## src/rtl/text_lcd_receiver.sv

```systemverilog
// text_lcd_receiver
//   Receiving end of an HD44780-style 8-bit text-LCD bus. Samples E/RS/RW/DATA,
//   decodes each falling E strobe as a command or a DDRAM character write and
//   mirrors the panel state (2x40 DDRAM, address counter, entry/display/function
//   flags). A registered read port exposes DDRAM contents for checking.
//
// Ports
//   i_clk, i_rst            system clock, synchronous active-high reset
//   i_lcd_e/rs/rw/data      LCD bus (synchronous to i_clk)
//   i_rd_addr / o_rd_char   DDRAM read-back, 1-cycle latency
//   o_wr_strobe/addr/char   pulse + address/character of each DDRAM data write
//   o_cmd_strobe/code       pulse + raw byte of each accepted command
//   o_cur_addr              address counter
//   o_busy                  clear display in progress
//   o_disp_on/cursor_on/blink_on, o_entry_inc, o_func_8bit/func_2line  panel flags
//   o_err                   sticky: [0] strobe while busy, [1] short E, [2] bad address
//
// FSM
//   state   | meaning
//   S_IDLE  | decode bus transfers
//   S_CLEAR | fill DDRAM with CLEAR_CHAR, one cell per cycle, 80 cycles
module text_lcd_receiver #(
    parameter int         MIN_E_HIGH = 1,
    parameter logic [7:0] CLEAR_CHAR = 8'h20
) (
    input  logic       i_clk,
    input  logic       i_rst,
    input  logic       i_lcd_e,
    input  logic       i_lcd_rs,
    input  logic       i_lcd_rw,
    input  logic [7:0] i_lcd_data,
    input  logic [6:0] i_rd_addr,
    output logic [7:0] o_rd_char,
    output logic       o_wr_strobe,
    output logic [6:0] o_wr_addr,
    output logic [7:0] o_wr_char,
    output logic       o_cmd_strobe,
    output logic [7:0] o_cmd_code,
    output logic [6:0] o_cur_addr,
    output logic       o_busy,
    output logic       o_disp_on,
    output logic       o_cursor_on,
    output logic       o_blink_on,
    output logic       o_entry_inc,
    output logic       o_func_8bit,
    output logic       o_func_2line,
    output logic [2:0] o_err
);

    typedef enum logic {
        S_IDLE  = 1'b0,
        S_CLEAR = 1'b1
    } state_t;

    localparam logic [7:0] MIN_E_HIGH_W = 8'(MIN_E_HIGH);
    localparam logic [6:0] CLR_LAST     = 7'd79;

    // input pipeline
    logic       r_q1_e, r_q1_rs, r_q1_rw;
    logic [7:0] r_q1_data;
    logic       r_q2_e, r_q2_rs, r_q2_rw;
    logic [7:0] r_q2_data;
    logic [7:0] r_e_cnt;

    // registered fall event
    logic       r_fall, r_fall_short, r_fall_rs, r_fall_rw;
    logic [7:0] r_fall_data;

    state_t     r_state, w_state_next;
    logic [6:0] r_clr_idx;

    logic [7:0] r_mem [128];
    logic [7:0] r_rd_char;
    logic       r_wr_strobe;
    logic [6:0] r_wr_addr;
    logic [7:0] r_wr_char;
    logic       r_cmd_strobe;
    logic [7:0] r_cmd_code;
    logic [6:0] r_cur_addr;
    logic       r_disp_on, r_cursor_on, r_blink_on, r_entry_inc;
    logic       r_func_8bit, r_func_2line;
    logic [2:0] r_err;

    logic       w_fall, w_busy, w_take, w_take_data, w_take_cmd;
    logic       w_clr_start, w_clr_done;
    logic [6:0] w_clr_addr;
    logic       w_mem_we;
    logic [6:0] w_mem_addr;
    logic [7:0] w_mem_wdata;

    // Address step on the two-line map: 00-27 and 40-67 form one ring.
    function automatic logic [6:0] f_step(input logic [6:0] a, input logic up);
        logic [6:0] r;
        if (up) begin
            if (a == 7'h27)      r = 7'h40;
            else if (a == 7'h67) r = 7'h00;
            else                 r = a + 7'd1;
        end else begin
            if (a == 7'h00)      r = 7'h67;
            else if (a == 7'h40) r = 7'h27;
            else                 r = a - 7'd1;
        end
        return r;
    endfunction

    assign w_fall      = r_q2_e & ~r_q1_e;
    assign w_busy      = (r_state == S_CLEAR);
    assign w_take      = r_fall & ~r_fall_short & ~r_fall_rw & ~w_busy;
    assign w_take_data = w_take & r_fall_rs;
    assign w_take_cmd  = w_take & ~r_fall_rs;
    // clear index 0..39 -> 00..27, 40..79 -> 40..67
    assign w_clr_addr  = (r_clr_idx < 7'd40) ? r_clr_idx : (r_clr_idx + 7'd24);

    // Reset must win over a pending clear or data write.
    assign w_mem_we    = ~i_rst & (w_take_data | w_busy);
    assign w_mem_addr  = w_busy ? w_clr_addr : r_cur_addr;
    assign w_mem_wdata = w_busy ? CLEAR_CHAR : r_fall_data;

    always_ff @(posedge i_clk) begin
        if (i_rst) begin
            r_q1_e       <= 1'b0;
            r_q1_rs      <= 1'b0;
            r_q1_rw      <= 1'b0;
            r_q1_data    <= 8'h00;
            r_q2_e       <= 1'b0;
            r_q2_rs      <= 1'b0;
            r_q2_rw      <= 1'b0;
            r_q2_data    <= 8'h00;
            r_e_cnt      <= 8'h00;
            r_fall       <= 1'b0;
            r_fall_short <= 1'b0;
            r_fall_rs    <= 1'b0;
            r_fall_rw    <= 1'b0;
            r_fall_data  <= 8'h00;
        end else begin
            r_q1_e       <= i_lcd_e;
            r_q1_rs      <= i_lcd_rs;
            r_q1_rw      <= i_lcd_rw;
            r_q1_data    <= i_lcd_data;
            r_q2_e       <= r_q1_e;
            r_q2_rs      <= r_q1_rs;
            r_q2_rw      <= r_q1_rw;
            r_q2_data    <= r_q1_data;
            if (!r_q1_e)
                r_e_cnt <= 8'h00;
            else if (r_e_cnt != 8'hFF)
                r_e_cnt <= r_e_cnt + 8'd1;
            // q2 still holds the values present while E was high
            r_fall       <= w_fall;
            r_fall_short <= (r_e_cnt < MIN_E_HIGH_W);
            r_fall_rs    <= r_q2_rs;
            r_fall_rw    <= r_q2_rw;
            r_fall_data  <= r_q2_data;
        end
    end

    always_ff @(posedge i_clk) begin
        if (i_rst) r_state <= S_IDLE;
        else       r_state <= w_state_next;
    end

    always_comb begin
        w_state_next = r_state;
        w_clr_start  = 1'b0;
        w_clr_done   = 1'b0;
        case (r_state)
            S_IDLE: begin
                if (w_take_cmd && (r_fall_data == 8'h01)) begin
                    w_state_next = S_CLEAR;
                    w_clr_start  = 1'b1;
                end
            end
            S_CLEAR: begin
                if (r_clr_idx == CLR_LAST) begin
                    w_state_next = S_IDLE;
                    w_clr_done   = 1'b1;
                end
            end
            default: w_state_next = S_IDLE;
        endcase
    end

    // DDRAM contents survive reset
    always_ff @(posedge i_clk) begin
        if (w_mem_we) r_mem[w_mem_addr] <= w_mem_wdata;
    end

    always_ff @(posedge i_clk) begin
        if (i_rst) r_rd_char <= 8'h00;
        else       r_rd_char <= r_mem[i_rd_addr];
    end

    always_ff @(posedge i_clk) begin
        if (i_rst) begin
            r_wr_strobe  <= 1'b0;
            r_wr_addr    <= 7'h00;
            r_wr_char    <= 8'h00;
            r_cmd_strobe <= 1'b0;
            r_cmd_code   <= 8'h00;
            r_cur_addr   <= 7'h00;
            r_disp_on    <= 1'b0;
            r_cursor_on  <= 1'b0;
            r_blink_on   <= 1'b0;
            r_entry_inc  <= 1'b1;
            r_func_8bit  <= 1'b0;
            r_func_2line <= 1'b0;
            r_err        <= 3'b000;
            r_clr_idx    <= 7'h00;
        end else begin
            r_wr_strobe  <= 1'b0;
            r_cmd_strobe <= 1'b0;

            if (r_fall && r_fall_short)
                r_err[1] <= 1'b1;
            // reads are ignored outright, even while busy
            if (r_fall && !r_fall_short && !r_fall_rw && w_busy)
                r_err[0] <= 1'b1;

            if (w_take_data) begin
                r_wr_strobe <= 1'b1;
                r_wr_addr   <= r_cur_addr;
                r_wr_char   <= r_fall_data;
                r_cur_addr  <= f_step(r_cur_addr, r_entry_inc);
            end

            if (w_take_cmd) begin
                r_cmd_strobe <= 1'b1;
                r_cmd_code   <= r_fall_data;
                if (r_fall_data[7]) begin
                    // bits [5:0] above 27 cover both holes 28-3F and 68-7F
                    if (r_fall_data[5:0] > 6'h27) begin
                        r_err[2]   <= 1'b1;
                        r_cur_addr <= 7'h00;
                    end else begin
                        r_cur_addr <= r_fall_data[6:0];
                    end
                end else if (r_fall_data[6]) begin
                    // CGRAM address: acknowledged only
                end else if (r_fall_data[5]) begin
                    r_func_8bit  <= r_fall_data[4];
                    r_func_2line <= r_fall_data[3];
                end else if (r_fall_data[4]) begin
                    if (!r_fall_data[3])
                        r_cur_addr <= f_step(r_cur_addr, r_fall_data[2]);
                end else if (r_fall_data[3]) begin
                    r_disp_on   <= r_fall_data[2];
                    r_cursor_on <= r_fall_data[1];
                    r_blink_on  <= r_fall_data[0];
                end else if (r_fall_data[2]) begin
                    r_entry_inc <= r_fall_data[1];
                end else if (r_fall_data[1]) begin
                    r_cur_addr <= 7'h00;
                end
                // 01 handled by the FSM, 00 is a no-op
            end

            if (w_clr_start)
                r_clr_idx <= 7'h00;
            else if (w_busy)
                r_clr_idx <= r_clr_idx + 7'd1;

            if (w_clr_done) begin
                r_cur_addr  <= 7'h00;
                r_entry_inc <= 1'b1;
            end
        end
    end

    assign o_rd_char    = r_rd_char;
    assign o_wr_strobe  = r_wr_strobe;
    assign o_wr_addr    = r_wr_addr;
    assign o_wr_char    = r_wr_char;
    assign o_cmd_strobe = r_cmd_strobe;
    assign o_cmd_code   = r_cmd_code;
    assign o_cur_addr   = r_cur_addr;
    assign o_busy       = w_busy;
    assign o_disp_on    = r_disp_on;
    assign o_cursor_on  = r_cursor_on;
    assign o_blink_on   = r_blink_on;
    assign o_entry_inc  = r_entry_inc;
    assign o_func_8bit  = r_func_8bit;
    assign o_func_2line = r_func_2line;
    assign o_err        = r_err;

endmodule
```

## config.mk

```make
export PLATFORM = asap7
export DESIGN_NAME = text_lcd_receiver
export DESIGN_NICKNAME = d
export VERILOG_FILES = /design/src/rtl/text_lcd_receiver.sv
export SDC_FILE = /design/constraint.sdc
export NUM_CORES = 1
export LEC_CHECK = 0
export BUFFER_PORTS_ARGS = -buffer_cell BUFx4_ASAP7_75t_R
export CORE_MARGIN = 2
export CORE_UTILIZATION = 54
export CORNER = BC
export CTS_CLUSTER_SIZE = 40
export DETAILED_ROUTE_END_ITERATION = 12
export PLACE_DENSITY = 0.72
export RECOVER_POWER = 25
export SKIP_LAST_GASP = 1
export SLEW_MARGIN = 20
export SYNTH_ARGS = -nofsm -noshare
export SYNTH_HDL_FRONTEND = slang
export SYNTH_SLANG_ARGS = --single-unit
export TNS_END_PERCENT = 10
```

## constraint.sdc

```tcl
# times in ps, capacitances in fF
create_clock -name i_clk -period 290 [get_ports i_clk]
set_input_delay 14.5 -clock i_clk [delete_from_list [all_inputs] [get_ports i_clk]]
set_output_delay 14.5 -clock i_clk [all_outputs]
set_load 1 [all_outputs]
```

==> reports/metrics.yaml, run 1 <==
fp.dieW_um: 42.71
m4WireLength_um: 1926
max_slew_margin: 0.4979
async_reset_ff_frac: 0
fin_area_um2: 834.9
synth.avg_cell_area_um2: 0.1302
cap_violations: 0
fmax_mhz: 3469
crit_path_start_kind: "register"
grt_pass1_wl_um: 25810
gp_congestion: 0.5745
setup_viol: 0
syn_area_um2: 809.3
fin_crit_ps: 288.3
die_h_um: 42.71
die_area_um2: 1824
yosysMostFrequentCell: "DFFHQNx1"
critical_path.top_delay_family: "buffers and inverters"
synthFlopType: "DFFHQNx1"
wl_per_cell_um: 2.656
crit_chain: "BUFx4f > AND2x2 > AO31x2 > BUFx6f > OR5x1 > BUFx3 > NAND2x1 > OA21x2"
ys_seq_area_frac: 0.4046
path_buf_inv: 3
wl_um: 17300
io_pins: 70
synthCells: 6215
rows: 142
cp.required_ps: 362
area_growth_pct: 3.162
slew_violations: 0
placed_area_um2: 797.2
ant_nets: 0
tightest_slew_ps: 160.7
synthDistinctLibCells: 41
cts_buffers: 57
fin_hold_ws_ps: 10.59
post-route-period-util: 0.9941
p_leak_uw: 0.5379
coreArea_um2: 1480
wl_m2_um: 6722
finish.utilization: 0.5640
cts.sinks: 1123
grt_max_degree: 79
vias: 52475
slowest_stage: "DFFHQNx2"
clk_latency_ps: 93
synth_nets: 6235
path_max_fanout: 26
synth_area_leaders: "DFFHQNx1 (40%), NAND2x1 (10%), OA21x2 (9.2%), NOR2x1 (7.3%), AO21x1 (7.1%)"
clockBufferDepth: 3
critPathArrivalTime_ps: 361
wl_m3_um: 8364
hp-class: "in2reg"
ys_seq_elements: 1123
grt_remaining_overflow: 0
fin_skew_ps: 15.79
slowest_delay_ps: 58
path_clk_slew_ps: 19
synth_area_leader_cell: "DFFHQNx1"
cts_root_buf: "BUFx8"
drc: 0
netlist_top_cells_count: "DFFHQNx1 (1,123), NAND2x1 (941), OA21x2 (730)"
powerDensity_nw_per_um2: 14420
drtIter0Drc: 1431
status: "finished, final reports clean"
dr.pass1.iters: 5
initial_core_util: 0.5467
critPathKind: "reg2reg"
ir_worst_vdd_mv: 7.982
cts_tree: "built"
rsz0062_at_grt: "yes"
synth_top_area_share: 0.4046
final_net_count: 6128
diodes: 0
drive_gt1_frac: 0.3011
place_hpwl_um: 11030
portBuffers: 69
grt_use_total: 0.1103
endpoint_kind: "register"
grt_pass1_vias: 45448
yosysWarningCount: 1
via_per_inst: 8.057
hold_violations: 0
ctsHtreeMaxLevel: 2
## final timing paths
kind,cells after the start,from,to,slack [ps]
min,8,i_lcd_e,r_q1_e,11
max reg2reg,8,o_busy,r_mem[57][7],2
max,8,o_busy,r_mem[57][7],2
min reg2reg,1,r_q2_data[3],r_fall_data[3],27
## metal layers
metal,global-route usage,part of all wire,vias to the layer above
M7,0,0,-
M1,-,-,20476
M3,0.2249,0.48,2799
M2,0.2672,0.39,29010
M4,0.02917,0.11,188
M6,0,0.00012,0
M5,0.01437,0.016,2
## worst reg2reg max path, stage by stage, from the launching register on
cell	delay [ps]
DFFHQNx2	58
BUFx4f	28
AND2x2	21
AO31x2	23
BUFx6f	21
OR5x1	62
BUFx3	25
NAND2x1	16
OA21x2	17
## power by group
group | internal [uW] | leakage [uW] | switching (uW)
clock | 2680 | 0.0282 | 2210
combinational | 619 | 0.350 | 561
sequential | 5850 | 0.159 | 126
## logic make-up (layout without fill, tap and decap cells)
kind of cell    after synthesis  count (layout)  share of synthesized area
compound gates             1951            1951                     0.2588
simple gates               1905            1905                     0.2259
flops                      1123            1123                     0.4046
buf+inv                    1223            1165                     0.1082
xor+xnor                     13              13                   0.002594
## registers in the layout, indices dropped and copies added (netlist names), 3 cells and up
name,count
o_rd_char,8
o_cur_addr,7
r_q1_data,8
o_wr_addr,7
r_mem,1024
o_cmd_code,8
r_q2_data,8
r_fall_data,8
o_wr_char,8
r_e_cnt,8
r_clr_idx,7
o_err,3
## cell usage in the layout, fill, tap and decap left out, types with 16 or more instances in the layout
cell type | netlist | layout
NAND2x1 | 941 | 940
OA21x2 | 730 | 730
BUFx6f | 101 | 114
OR4x1 | 44 | 44
AO221x1 | 97 | 97
OA211x2 | 354 | 354
OA221x2 | 48 | 48
INVx1 | 618 | 617
BUFx4 | 1 | 68
BUFx16f | 0 | 53
AO31x2 | 19 | 19
AND2x2 | 49 | 42
OR5x1 | 65 | 65
AO21x1 | 660 | 659
AND3x1 | 23 | 23
BUFx24 | 0 | 16
BUFx3 | 81 | 156
NOR2x1 | 679 | 677
BUFx2 | 356 | 91
AND5x2 | 64 | 64
DFFHQNx1 | 1123 | 1118
## layout make-up
cell class                 instances  area [um2]
fill                            7250       645.4
multi-input combinational       3869       394.9
sequential                      1123       327.5
timing repair buffer             436       45.87
inverter                         621       27.26
clock buffer                      88       26.32
tap                              356       10.38
clock inverter                    20       2.639
## through the flow
step / setup TNS (ps) / total power [uW] / worst slack [ps] / cells
floorplan: 0 / 7131 / 25.91 / 6215
global placement: 0 / 7310 / 5.588 / 6298
detailed placement: 0 / 7315 / 4.192 / 6298
CTS: -5.597 / 12060 / -1.516 / 6498
global route: -27.33 / 12260 / -2.466 / 6513
finish: 0 / 12040 / 1.712 / 6513
## repair_timing
| item | in CTS | in global routing |
|---|---|---|
| hold endpoints to repair | 49 | 0 |
| setup buffers | 3 | 15 |
| hold buffers | 89 | 0 |
| gates resized for setup | 0 | 11 |
| cloned | 0 | 0 |
| pin swaps | 1 | 8 |
| setup endpoints to repair | 18 | 479 |
No activity file was read; power rests on OpenSTA's default activity.
==> inputs of run 2 (changes only) <==
- CORE_UTILIZATION: 54 -> 40
- PLACE_DENSITY: 0.72 -> unset
==> run 2 against run 1 <==
Non-clock buffer count shrank 8. Die area grew 32%. Worst setup slack lost 1.1 ps. Critical path depth is the same. Total power grew 6.0%. Combinational power is essentially flat. Hold slack gained 5.2 ps. Critical endpoint is now r_mem[107][0]. Highest routed layer is now M7.
==> reports/metrics.yaml, run 2 (synthesis gave the netlist of run 1 again) <==
rrSetupSlack_ps: 0.6
multi_input_area_um2: 394.9
largest_register_ffs: 1024
status: "finished, final reports clean"
grt_busiest_layer: "M2"
path_clk_slew_ps: 17
p_total_uw: 12760
clockBufferDepth: 3
fp.dieW_um: 48.98
io_pins: 70
ir_worst_vdd_mv: 8.317
endpoint_kind: "register"
fill_cells: 9516
seq_area_um2: 327.5
drtIter0Drc: 1358
slowest_delay_ps: 54
crit_chain: "BUFx6f > BUFx3 > AND2x2 > AO31x2 > BUFx6f > AND5x2 > NOR2x1 > AO21x1"
grt_use_total: 0.09026
timing.rr.start: "o_busy"
powerDensity_nw_per_um2: 15140
slew_violations: 0
slowest_stage: "AND5x2"
grt_max_degree: 81
die_area_um2: 2399
drc: 0
fin_skew_ps: 17.37
hold_violations: 0
rr_worst_depth: 8
hold_depth: 4
portBuffers: 69
coreArea_um2: 2014
regMostFlops: "r_mem"
wl_um: 18630
diodes: 0
fin_area_um2: 842.6
critical_path.top_delay_family: "simple AND/OR/NAND/NOR gates"
cts_root_buf: "BUFx16f"
cp-endpoint: "r_mem[107][0]"
final_net_count: 6121
max_slew_margin: 0.5405
grtUsagem2: 0.2280
area_growth_pct: 4.107
critPathArrivalTime_ps: 356
path_buf_inv: 3
rows: 166
layout.cells.non_filler: 6564
place_hpwl_um: 12220
placed_area_um2: 802.6
cts_tree: "built"
cap_violations: 0
hp-class: "in2reg"
rsz0062_at_grt: "yes"
post-route-period-util: 0.9979
die_h_um: 48.98
timing.rr.end: "r_mem[107][0]"
gp_congestion: 0.5783
layout_common_cells: "DFFHQNx1 (1,123), NAND2x1 (940), OA21x2 (730), NOR2x1 (677), AO21x1 (658)"
cts.sinks: 1123
cts_buffers: 58
cp.depth: 8
dr.pass1.iters: 7
fin_crit_ps: 289.4
ant_nets: 0
tightest_slew_ps: 147.0
initial_core_util: 0.4019
crit_path_frequent_cell: "BUFx6f"
via_per_inst: 8.058
critical_path.startpoint: "o_busy"
place_inst: 6380
crit_path_start_kind: "register"
wl_per_cell_um: 2.838
clk_latency_ps: 85
grt_remaining_overflow: 0
p_leak_uw: 0.5449
use_m3: 0.1790
ctsHtreeMaxLevel: 2
path_max_fanout: 20
fmax_mhz: 3456
use_m4: 0.01932
layout_commonest_cell: "DFFHQNx1"
cp.required_ps: 357
drive_gt1_frac: 0.2993
grt_pass1_wl_um: 27210
setup_viol: 0
vias: 52895
critPathKind: "reg2reg"
grt_pass1_vias: 45193
run 2: per-layer routing:
layer  wire length (um)  part of all wire
M6                   13           0.00070
M2                 7983              0.43
M3                 8762              0.47
M7                    6           0.00032
M5                  305             0.016
M4                 1556             0.084
run 2: layout make-up:
cell class	count	share of cell area
Multi-Input combinational cell	3869	0.4687
Sequential cell	1123	0.3886
Timing Repair Buffer	428	0.05491
Clock buffer	88	0.03836
Inverter	621	0.03232
Tap cell	416	0.01440
Clock inverter	19	0.002648
run 2: timing repair:
item                                    CTS  global route
hold buffers                             73             0
hold endpoints to repair                 44             0
setup buffers                             0             4
gates resized for setup                   1             2
pin swaps                                 0             1
endpoints found under the setup margin    1            10
cloned                                    0             0
run 2: worst min-delay path by stage:
| stage | startpoint | to | slack [ps] |
|---|---|---|---|
| detailed placement | r_q1_data[2] | r_q2_data[2] | 33 |
| global route | i_rst | o_rd_char[0] | 10 |
| CTS | i_rst | r_fall_rs | 0.006 |
| finish | i_rd_addr[6] | o_rd_char[1] | 16 |
| global placement | r_q1_data[0] | r_q2_data[0] | 33 |
| floorplan | i_lcd_data[0] | r_q1_data[0] | 17 |
run 2: worst reg2reg max path: cells and delay by family, from the launching register on:
| kind | cells | stage delay [ps] |
|---|---|---|
| compound gates | 2 | 53 |
| buf+inv | 3 | 76 |
| flops | 1 | 40 |
| simple gates | 3 | 106 |
run 2: where the power goes:
part           switching [uW]  total, uW  internal (uW)
clock network            2190       5580           3390
registers                 125       5990           5860
logic                     577       1190            616
run 2: metrics by stage:
step	setup WS, ps	hold WS (ps)	TNS, ps	util
5_1_grt	-1.738	9.820	-4.967	0.4184
4_1_cts	1.883	0.005676	0	0.4184
3_3_place_gp	6.310	32.92	0	0.3986
2_1_floorplan	25.91	16.65	0	-
6_report	0.6105	15.78	0	0.4184
3_5_place_dp	10.21	33.02	0	0.3986
==> inputs of run 3 (changes only) <==
- CTS_BUF_LIST: unset -> BUFx16f_ASAP7_75t_R
==> run 3 against run 2 <==
The flow now finishes with violations (setup timing). Non-clock buffer count decreased by 17. Clock skew decreased by 8.4 ps. Global-route usage about the same. Critical path type unchanged. First-iteration DRC count decreased by 4.8%. Register-to-register slack got worse by 3 ps. Design area decreased by 1.4%.
==> reports/metrics.yaml, run 3 (synthesis gave the netlist of run 1 again) <==
status: "complete, but fails checks"
failed_checks: "setup timing"
cts_buffers: 58
ir_worst_vdd_mv: 7.074
place_inst: 6380
wl_per_cell_um: 2.840
fp.dieW_um: 48.98
hp-class: "in2reg"
rows: 166
fin_crit_ps: 292.9
grt_remaining_overflow: 0
clockBufferDepth: 3
p_total_uw: 11460
wl_m2_um: 7992
wl_um: 18590
layout_common_cells: "DFFHQNx1 (1,122), NAND2x1 (940), OA21x2 (730), NOR2x1 (677), AO21x1 (658)"
wl_m3_um: 8720
grt_pass1_vias: 45149
cts_root_buf: "BUFx16f"
critPathArrivalTime_ps: 360
place_hpwl_um: 12220
cap_violations: 0
path_max_fanout: 24
place_ws_ps: 10.21
tightest_slew_ps: 148.9
tns_ps: -11.12
p_leak_uw: 0.5330
largest_register_ffs: 1024
ctsHtreeMaxLevel: 2
grt_use_total: 0.09002
rsz0062_at_grt: "yes"
layout.cells.non_filler: 6548
path_clk_slew_ps: 16
cp.required_ps: 357
cts.sinks: 1123
die_h_um: 48.98
dr.pass1.iters: 4
m4WireLength_um: 1468
via_per_inst: 8.074
diodes: 0
ant_nets: 0
vias: 52869
coreArea_um2: 2014
max_slew_margin: 0.5346
slew_violations: 0
post-cts-setup-buffer-count: 0
fin_skew_ps: 8.923
setup_viol: 7
portBuffers: 69
endpoint_kind: "register"
fmax_mhz: 3415
initial_core_util: 0.4019
layout_commonest_cell: "DFFHQNx1"
p_clk_frac: 0.374
clk_latency_ps: 74
pwr-share-comb: 0.104
io_pins: 70
cts_tree: "built"
fin_ws_ps: -2.857
drtIter0Drc: 1293
post-route-period-util: 1.010
die_area_um2: 2399
switching_share: 0.2508
drc: 0
critPathKind: "reg2reg"
final_net_count: 6104
powerDensity_nw_per_um2: 13790
grt_max_degree: 81
gp_congestion: 0.5783
grt_pass1_wl_um: 27140
crit_path_start_kind: "register"
power.switching_uw: 2875
intPower_uw: 8587
area_growth_pct: 2.664
p_seq_frac: 0.522
hold_violations: 0
regMostFlops: "r_mem"
drive_gt1_frac: 0.2966
## run 3: worst max-delay path, stage by stage, from the launching register on
cell      delay [ps]
DFFHQNx1          58
OA211x2           41
OA21x2            19
AOI21x1           18
BUFx6f            20
AND5x2            59
NOR2x1            14
AO21x1            17
## run 3: what timing repair did
action                     in CTS  in global routing
resized for setup               0                  4
hold endpoints to repair       42                  0
hold buffers                   60                  0
setup endpoints to repair       0                 53
## run 3: metal layers
layer	vias up	part of all wire	global-route usage
M2	29899	0.43	0.2276
M1	20427	-	-
M7	-	0.00032	0.0002538
M4	192	0.079	0.01751
M3	2333	0.47	0.1779
M6	2	0.0046	0.003597
M5	16	0.017	0.01167
## run 3: power groups by stage
stage / clock network, uW / registers [uW] / logic (uW)
after CTS: 4320 / 5990 / 1190
after global routing: 4480 / 5990 / 1240
final: 4290 / 5990 / 1190
after detailed placement: 0 / 6170 / 1160
after global placement: 0 / 6180 / 1160
after floorplan: 0 / 6160 / 969
## run 3: cell type report
class                      instances  area (um2)
clock buffer                      65       20.85
clock inverter                    43       3.149
fill                            9552        1183
inverter                         621       27.24
multi-input combinational       3869       394.9
sequential                      1123       327.5
tap                              416       12.13
timing repair buffer             411       45.13
## run 3: path summary, 6_finish.rpt
kind | start | to | slack, ps | cells after the start
setup / recovery | r_clr_idx[3] | r_mem[106][7] | -3 | 7
hold / removal | i_lcd_e | r_q1_e | 16 | 7
setup reg to reg | r_clr_idx[3] | r_mem[106][7] | -3 | 7
hold reg to reg | r_q2_rs | r_fall_rs | 28 | 1
## run 3: through the flow
stage	util	instance area (um2)	hold WS, ps
after floorplan	-	809.3	16.65
after global placement	0.3986	802.6	32.92
after detailed placement	0.3986	802.6	33.02
after CTS	0.4127	831.0	1.305
after global routing	0.4126	830.9	9.122
final	0.4126	830.9	16.29
